<file path="src/rtl/switch_pkg.sv">
// rtl/switch_pkg.sv - port codes, header field ranges and per-input state for the 3-port switch
package switch_pkg;

    localparam logic [1:0] PORT_NONE = 2'b00;
    localparam logic [1:0] PORT1     = 2'b01;
    localparam logic [1:0] PORT2     = 2'b10;
    localparam logic [1:0] PORT3     = 2'b11;

    localparam int DEST_LSB = 0;
    localparam int DEST_MSB = 1;
    localparam int LEN_LSB  = 2;
    localparam int LEN_MSB  = 7;

    typedef enum logic [1:0] {
        IDLE = 2'd0,
        FWD  = 2'd1,
        DROP = 2'd2
    } in_state_t;

    // Zero-based port index to its 2-bit port code.
    function automatic logic [1:0] port_code(input int idx);
        return 2'(idx + 1);
    endfunction

endpackage

</file>
<file path="src/rtl/packet_scheduler_if.sv">
// rtl/packet_scheduler_if.sv - FIFO head/empty inputs and crossbar/pop outputs of the scheduler
interface packet_scheduler_if;
    logic [7:0] data1, data2, data3;
    logic       empty1, empty2, empty3;
    logic [1:0] sel1, sel2, sel3;
    logic       en1, en2, en3;
    logic       rdreq1, rdreq2, rdreq3;

    modport master (
        input  data1, data2, data3, empty1, empty2, empty3,
        output sel1, sel2, sel3, en1, en2, en3, rdreq1, rdreq2, rdreq3
    );

    modport slave (
        output data1, data2, data3, empty1, empty2, empty3,
        input  sel1, sel2, sel3, en1, en2, en3, rdreq1, rdreq2, rdreq3
    );
endinterface

</file>
<file path="src/rtl/rr_arb3.sv">
// rtl/rr_arb3.sv - 3-way round-robin picker, search starts at the input after the last grant
module rr_arb3 (
    input  logic [2:0] i_req,
    input  logic [1:0] i_last,
    output logic [2:0] o_gnt
);

    always_comb begin
        o_gnt = 3'b000;
        case (i_last)
            2'b01: begin
                if      (i_req[1]) o_gnt = 3'b010;
                else if (i_req[2]) o_gnt = 3'b100;
                else if (i_req[0]) o_gnt = 3'b001;
            end
            2'b10: begin
                if      (i_req[2]) o_gnt = 3'b100;
                else if (i_req[0]) o_gnt = 3'b001;
                else if (i_req[1]) o_gnt = 3'b010;
            end
            default: begin
                if      (i_req[0]) o_gnt = 3'b001;
                else if (i_req[1]) o_gnt = 3'b010;
                else if (i_req[2]) o_gnt = 3'b100;
            end
        endcase
    end

endmodule

</file>
<file path="src/rtl/packet_scheduler.sv">
// rtl/packet_scheduler.sv - packet-granular crossbar scheduler with per-output round-robin
module packet_scheduler
    import switch_pkg::*;
(
    input  logic                clk,
    input  logic                reset,
    packet_scheduler_if.master  io_bus
);

    logic [7:0] w_data  [3];
    logic [2:0] w_empty;

    in_state_t  r_state [3];
    in_state_t  w_state_nx [3];
    logic [1:0] r_out   [3];
    logic [1:0] w_out_nx [3];
    logic [5:0] r_rem   [3];
    logic [5:0] w_rem_nx [3];
    logic [1:0] r_last  [3];
    logic [1:0] w_last_nx [3];

    logic [2:0] w_busy;
    logic [1:0] w_owner [3];
    logic [2:0] w_req   [3];
    logic [2:0] w_gnt   [3];

    logic [1:0] w_sel   [3];
    logic [2:0] w_en;
    logic [2:0] w_rdreq;

    assign w_data[0] = io_bus.data1;
    assign w_data[1] = io_bus.data2;
    assign w_data[2] = io_bus.data3;
    assign w_empty   = {io_bus.empty3, io_bus.empty2, io_bus.empty1};

    // An output is owned only from the cycle after its header until the last payload word.
    always_comb begin
        for (int o = 0; o < 3; o++) begin
            w_busy[o]  = 1'b0;
            w_owner[o] = 2'd0;
            for (int i = 0; i < 3; i++) begin
                if (r_state[i] == FWD && r_out[i] == port_code(o)) begin
                    w_busy[o]  = 1'b1;
                    w_owner[o] = 2'(i);
                end
            end
        end
    end

    always_comb begin
        for (int o = 0; o < 3; o++) begin
            for (int i = 0; i < 3; i++) begin
                w_req[o][i] = (r_state[i] == IDLE) && !w_empty[i] && !w_busy[o] &&
                              (w_data[i][DEST_MSB:DEST_LSB] == port_code(o));
            end
        end
    end

    for (genvar g = 0; g < 3; g++) begin : g_arb
        rr_arb3 u_arb (
            .i_req  (w_req[g]),
            .i_last (r_last[g]),
            .o_gnt  (w_gnt[g])
        );
    end

    always_comb begin
        w_en    = 3'b000;
        w_rdreq = 3'b000;
        for (int o = 0; o < 3; o++) begin
            w_sel[o]     = PORT_NONE;
            w_last_nx[o] = r_last[o];
        end
        for (int i = 0; i < 3; i++) begin
            w_state_nx[i] = r_state[i];
            w_out_nx[i]   = r_out[i];
            w_rem_nx[i]   = r_rem[i];
        end

        for (int o = 0; o < 3; o++) begin
            if (w_busy[o]) begin
                w_sel[o] = port_code(int'(w_owner[o]));
                w_en[o]  = !w_empty[w_owner[o]];
            end else begin
                for (int i = 0; i < 3; i++) begin
                    if (w_gnt[o][i]) begin
                        w_sel[o]     = port_code(i);
                        w_en[o]      = 1'b1;
                        w_rdreq[i]   = 1'b1;
                        w_last_nx[o] = port_code(i);
                        if (w_data[i][LEN_MSB:LEN_LSB] != 6'd0) begin
                            w_state_nx[i] = FWD;
                            w_out_nx[i]   = port_code(o);
                            w_rem_nx[i]   = w_data[i][LEN_MSB:LEN_LSB];
                        end
                    end
                end
            end
        end

        for (int i = 0; i < 3; i++) begin
            case (r_state[i])
                IDLE: begin
                    if (!w_empty[i] && w_data[i][DEST_MSB:DEST_LSB] == PORT_NONE) begin
                        w_rdreq[i] = 1'b1;
                        if (w_data[i][LEN_MSB:LEN_LSB] != 6'd0) begin
                            w_state_nx[i] = DROP;
                            w_rem_nx[i]   = w_data[i][LEN_MSB:LEN_LSB];
                        end
                    end
                end
                FWD, DROP: begin
                    if (!w_empty[i]) begin
                        w_rdreq[i]  = 1'b1;
                        w_rem_nx[i] = r_rem[i] - 6'd1;
                        if (r_rem[i] == 6'd1) w_state_nx[i] = IDLE;
                    end
                end
                default: w_state_nx[i] = IDLE;
            endcase
        end

        if (reset) begin
            w_en    = 3'b000;
            w_rdreq = 3'b000;
            for (int o = 0; o < 3; o++) w_sel[o] = PORT_NONE;
        end
    end

    always_ff @(posedge clk) begin
        if (reset) begin
            for (int i = 0; i < 3; i++) begin
                r_state[i] <= IDLE;
                r_out[i]   <= PORT_NONE;
                r_rem[i]   <= 6'd0;
                r_last[i]  <= PORT3;
            end
        end else begin
            for (int i = 0; i < 3; i++) begin
                r_state[i] <= w_state_nx[i];
                r_out[i]   <= w_out_nx[i];
                r_rem[i]   <= w_rem_nx[i];
                r_last[i]  <= w_last_nx[i];
            end
        end
    end

    assign io_bus.sel1   = w_sel[0];
    assign io_bus.sel2   = w_sel[1];
    assign io_bus.sel3   = w_sel[2];
    assign io_bus.en1    = w_en[0];
    assign io_bus.en2    = w_en[1];
    assign io_bus.en3    = w_en[2];
    assign io_bus.rdreq1 = w_rdreq[0];
    assign io_bus.rdreq2 = w_rdreq[1];
    assign io_bus.rdreq3 = w_rdreq[2];

endmodule
</file>
<file path="src/flat_wrapper.sv">
// flat-port wrapper written by rule: the top's interface ports become plain ports
module packet_scheduler_flat import switch_pkg::*;
  (clk, reset, io_bus_data1, io_bus_data2, io_bus_data3, io_bus_empty1, io_bus_empty2, io_bus_empty3, io_bus_sel1, io_bus_sel2, io_bus_sel3, io_bus_en1, io_bus_en2, io_bus_en3, io_bus_rdreq1, io_bus_rdreq2, io_bus_rdreq3);
  packet_scheduler_if io_bus_i ();
  input  logic clk;
  input  logic reset;
  input wire logic [$bits(io_bus_i.data1)-1:0] io_bus_data1;
  input wire logic [$bits(io_bus_i.data2)-1:0] io_bus_data2;
  input wire logic [$bits(io_bus_i.data3)-1:0] io_bus_data3;
  input wire logic [$bits(io_bus_i.empty1)-1:0] io_bus_empty1;
  input wire logic [$bits(io_bus_i.empty2)-1:0] io_bus_empty2;
  input wire logic [$bits(io_bus_i.empty3)-1:0] io_bus_empty3;
  output wire logic [$bits(io_bus_i.sel1)-1:0] io_bus_sel1;
  output wire logic [$bits(io_bus_i.sel2)-1:0] io_bus_sel2;
  output wire logic [$bits(io_bus_i.sel3)-1:0] io_bus_sel3;
  output wire logic [$bits(io_bus_i.en1)-1:0] io_bus_en1;
  output wire logic [$bits(io_bus_i.en2)-1:0] io_bus_en2;
  output wire logic [$bits(io_bus_i.en3)-1:0] io_bus_en3;
  output wire logic [$bits(io_bus_i.rdreq1)-1:0] io_bus_rdreq1;
  output wire logic [$bits(io_bus_i.rdreq2)-1:0] io_bus_rdreq2;
  output wire logic [$bits(io_bus_i.rdreq3)-1:0] io_bus_rdreq3;
  assign io_bus_i.data1 = io_bus_data1;
  assign io_bus_i.data2 = io_bus_data2;
  assign io_bus_i.data3 = io_bus_data3;
  assign io_bus_i.empty1 = io_bus_empty1;
  assign io_bus_i.empty2 = io_bus_empty2;
  assign io_bus_i.empty3 = io_bus_empty3;
  assign io_bus_sel1 = io_bus_i.sel1;
  assign io_bus_sel2 = io_bus_i.sel2;
  assign io_bus_sel3 = io_bus_i.sel3;
  assign io_bus_en1 = io_bus_i.en1;
  assign io_bus_en2 = io_bus_i.en2;
  assign io_bus_en3 = io_bus_i.en3;
  assign io_bus_rdreq1 = io_bus_i.rdreq1;
  assign io_bus_rdreq2 = io_bus_i.rdreq2;
  assign io_bus_rdreq3 = io_bus_i.rdreq3;
  packet_scheduler u_core (.clk(clk), .reset(reset), .io_bus(io_bus_i));
endmodule
</file>
<file path="config.mk">
export PLATFORM = ihp-sg13g2
export DESIGN_NAME = packet_scheduler_flat
export DESIGN_NICKNAME = d
export VERILOG_FILES = /design/src/rtl/switch_pkg.sv /design/src/rtl/packet_scheduler_if.sv /design/src/rtl/rr_arb3.sv /design/src/rtl/packet_scheduler.sv /design/src/flat_wrapper.sv
export SDC_FILE = /design/constraint.sdc
export NUM_CORES = 1
export LEC_CHECK = 0
export ABC_AREA = 1
export BUFFER_PORTS_ARGS = -buffer_cell sg13g2_buf_2
export CAP_MARGIN = 30
export CORE_MARGIN = 20
export CORE_UTILIZATION = 50
export DETAILED_ROUTE_END_ITERATION = 10
export MAX_ROUTING_LAYER = Metal4
export PLACE_DENSITY = 0.7
export SLEW_MARGIN = 10
export SYNTH_ARGS = -nofsm -noshare
export SYNTH_HDL_FRONTEND = slang
export SYNTH_SLANG_ARGS = --single-unit
</file>
<file path="constraint.sdc">
create_clock -name clk -period 1.9 [get_ports clk]
set_input_delay 0.38 -clock clk [delete_from_list [all_inputs] [get_ports clk]]
set_output_delay 0.38 -clock clk [all_outputs]
set_load 0.02 [all_outputs]
</file>
==> impl_metrics.ini <==
[global_route]
antenna_found_initial = 0
grt_overflow = 0
grt_max_degree = 9
grt_pass1_wl_mm = 21.5
grt_pass1_vias = 3661
grt_usage = 0.115

[synthesis]
synth_area_leaders = dfrbpq_1 (29%), nand2_1 (11%), a21oi_1 (9.4%)
synth_cells = 539
synth.distinct_cells = 33
synth_area_leader_cell = dfrbpq_1
synth.cell_area_mm2 = 0.00607
synth.avg_cell_area_um2 = 11.3
ys_warn_count = 5
synth-seq-cells = 36
synth_seq_area_share = 0.291
synth_top_cell_area_share = 0.291

[routing]
drtIter0Drc = 311
drc = 0
via_per_inst = 5.66
wl_per_cell_um = 19.8
vias = 4000
firstDrtPassIters = 4
finalWirelength_mm = 14.0
ant_nets = 0

[die]
core_area_mm2 = 0.0116
tap_cells = 0
die-height_um = 150
die-area_mm2 = 0.0225
dieWidth_um = 150
start_util = 0.521
ioPinCount = 41
rows = 28

[sta]
finalHoldViolCount = 0
fin_crit_sh = 1.05
rsz0062_at_grt = true
min_period_ns = 1.99
finalClockSkew_ns = 0.00896
holdWs_ns = 0.330
drv_fanout = 0
max_freq_ghz = 0.501
finalSetupViolCount = 9
worstMarginPinSlew_ns = 0.412
slew_headroom = 0.836
timing.final.ws_setup_ns = -0.0946
finalMaxSlewViolations = 0
setup_tns_ns = -0.379

[clock_network]
clk_pin_slew_ns = 0.05
cts_sinks = 36
cts.path.max_buffers = 2
cts_tree = built
clk_latency_ns = 0.23
h-tree-depth = 3
ctsHoldBuffers = 0
numCtsBuffers = 9
cts-root-buf = buf_4

[setup_path]
crit_family = simple AND/OR/NAND/NOR gates
crit_path_max_fanout = 6
end_kind = output port
crit_type = reg -> out
critPathBufInv = 5
critPathMostFrequentCell = buf_1
start_kind = flop
arrival_ns = 1.61
cpPeakStageDelay_ns = 0.22
crit_slowest_cell = nand4_1
worstPathRequired_ns = 1.52
critical_path.cell_chain = inv_1 > nand2_1 > nor2_2 > nor2_2 > nand4_1 > buf_1 > buf_1 > buf_1 > a221oi_1 > a21oi_1 > buf_2

[finish]
nFillCells = 671
layout_common_cells = buf_1 (92), nand2_1 (85), inv_1 (73)
diodes = 0
final_common_cell = buf_1
seqCellArea_mm2 = 0.00178
design_area_mm2 = 0.00752
multi_input_area_mm2 = 0.00366
area_growth_pct = 24.1
drive_gt1_frac = 0.190
nNetsFinal = 734

[power_and_ir_drop]
p_sw_uw = 739
leakage_uw = 0.284
p_per_area_mw_per_mm2 = 319
switching_share = 0.308
p_comb_frac = 0.329
clkPwrFrac = 0.159
internal_power_uw = 1660
p_seq_frac = 0.512
total_power_uw = 2400
peakVddDrop_mv = 5.86

[placed_design]
gp_congestion = 0.602
place.port_buffers = 40
preCtsSetupSlack_ns = -0.0530
hpwl_mm = 10.5
place_area_mm2 = 0.00672

[job]
drv_cap = 0

[outcome]
status = complete, but fails checks
violations = setup timing

[hold_path]
hp-class = reg -> reg
[per-stage QoR]
stage | instances | utilization
detailed placement | 635 | 0.578
global route | 707 | 0.647
finish | 707 | 0.647
floorplan | 574 | -
CTS | 670 | 0.610
global placement | 635 | 0.578
[worst paths after layout]
kind | startpoint | end | slack, ns | cells after the start
worst max register to register | u_core.r_state[0][1] | u_core.r_last[0][0] | 0.02 | 21
worst min register to register | u_core.r_last[0][1] | u_core.r_last[0][1] | 0.33 | 2
worst max-delay path | u_core.r_out[0][0] | io_bus_sel2[0] | -0.09 | 11
worst min-delay path | u_core.r_last[0][1] | u_core.r_last[0][1] | 0.33 | 2
[layout make-up]
cell class / count / area share
clock buffer: 9 / 0.0174
sequential: 36 / 0.237
timing repair buffer: 140 / 0.156
tie: 36 / 0.0347
clock inverter: 4 / 0.00289
inverter: 83 / 0.0653
multi-input combinational: 399 / 0.486
[power by group through the flow]
stage	registers (uW)	clock network (uW)	logic, uW
after global routing	1240	421	884
final	1230	382	789
after floorplan	1210	0	538
after global placement	1230	0	667
after detailed placement	1230	0	681
after CTS	1220	394	703
[worst register-to-register path: cells and delay by family (launching register included)]
family          cells  stage delay (ns)
compound gates      1             0.08
simple gates        8             0.68
buf+inv            12             0.78
flops               1             0.22
[synth_stat cells, drive strengths merged]
cell type,n
a22oi,10
dlygate4sd2,1
nor3,23
o21ai,26
nor2,76
nor2b,19
xnor2,4
a221oi,4
inv,83
a21o,10
and2,3
dfrbpq,36
nand2b,8
a21oi,63
and3,1
tiehi,1
nand3,39
or4,2
nand2,99
buf,19
nand4,9
nand3b,3
[cell families (layout without fill, tap and decap cells)]
family | count (synthesis) | count (layout) | share of synthesized area
buffers and inverters | 103 | 236 | 0.121
other | 1 | 36 | 0.00120
AOI/OAI and AO/OA | 113 | 113 | 0.182
DFF | 36 | 36 | 0.291
and+or+nand+nor | 282 | 282 | 0.396
xor gates and xnor gates | 4 | 4 | 0.00957
[routing by layer]
metal,up-vias,wire length [um],GRT usage
Metal3,141,5620,0.119
Metal4,0,682,0
Metal5,-,0,-
Metal2,1778,7670,0.224
Metal1,2081,-,-
[state kept, by name, summed over array words and instances (netlist names)]
| name | cells |
|---|---|
| u_core.r_last | 6 |
| u_core.r_rem | 18 |
| u_core.r_state | 6 |
| u_core.r_out | 6 |
[timing repair]
action	CTS	global route
resized for setup	15	37
pin swaps	11	26
setup buffers	23	37
endpoints found under the setup margin	11	12
Note: power is estimated with default switching activity, not from simulation.
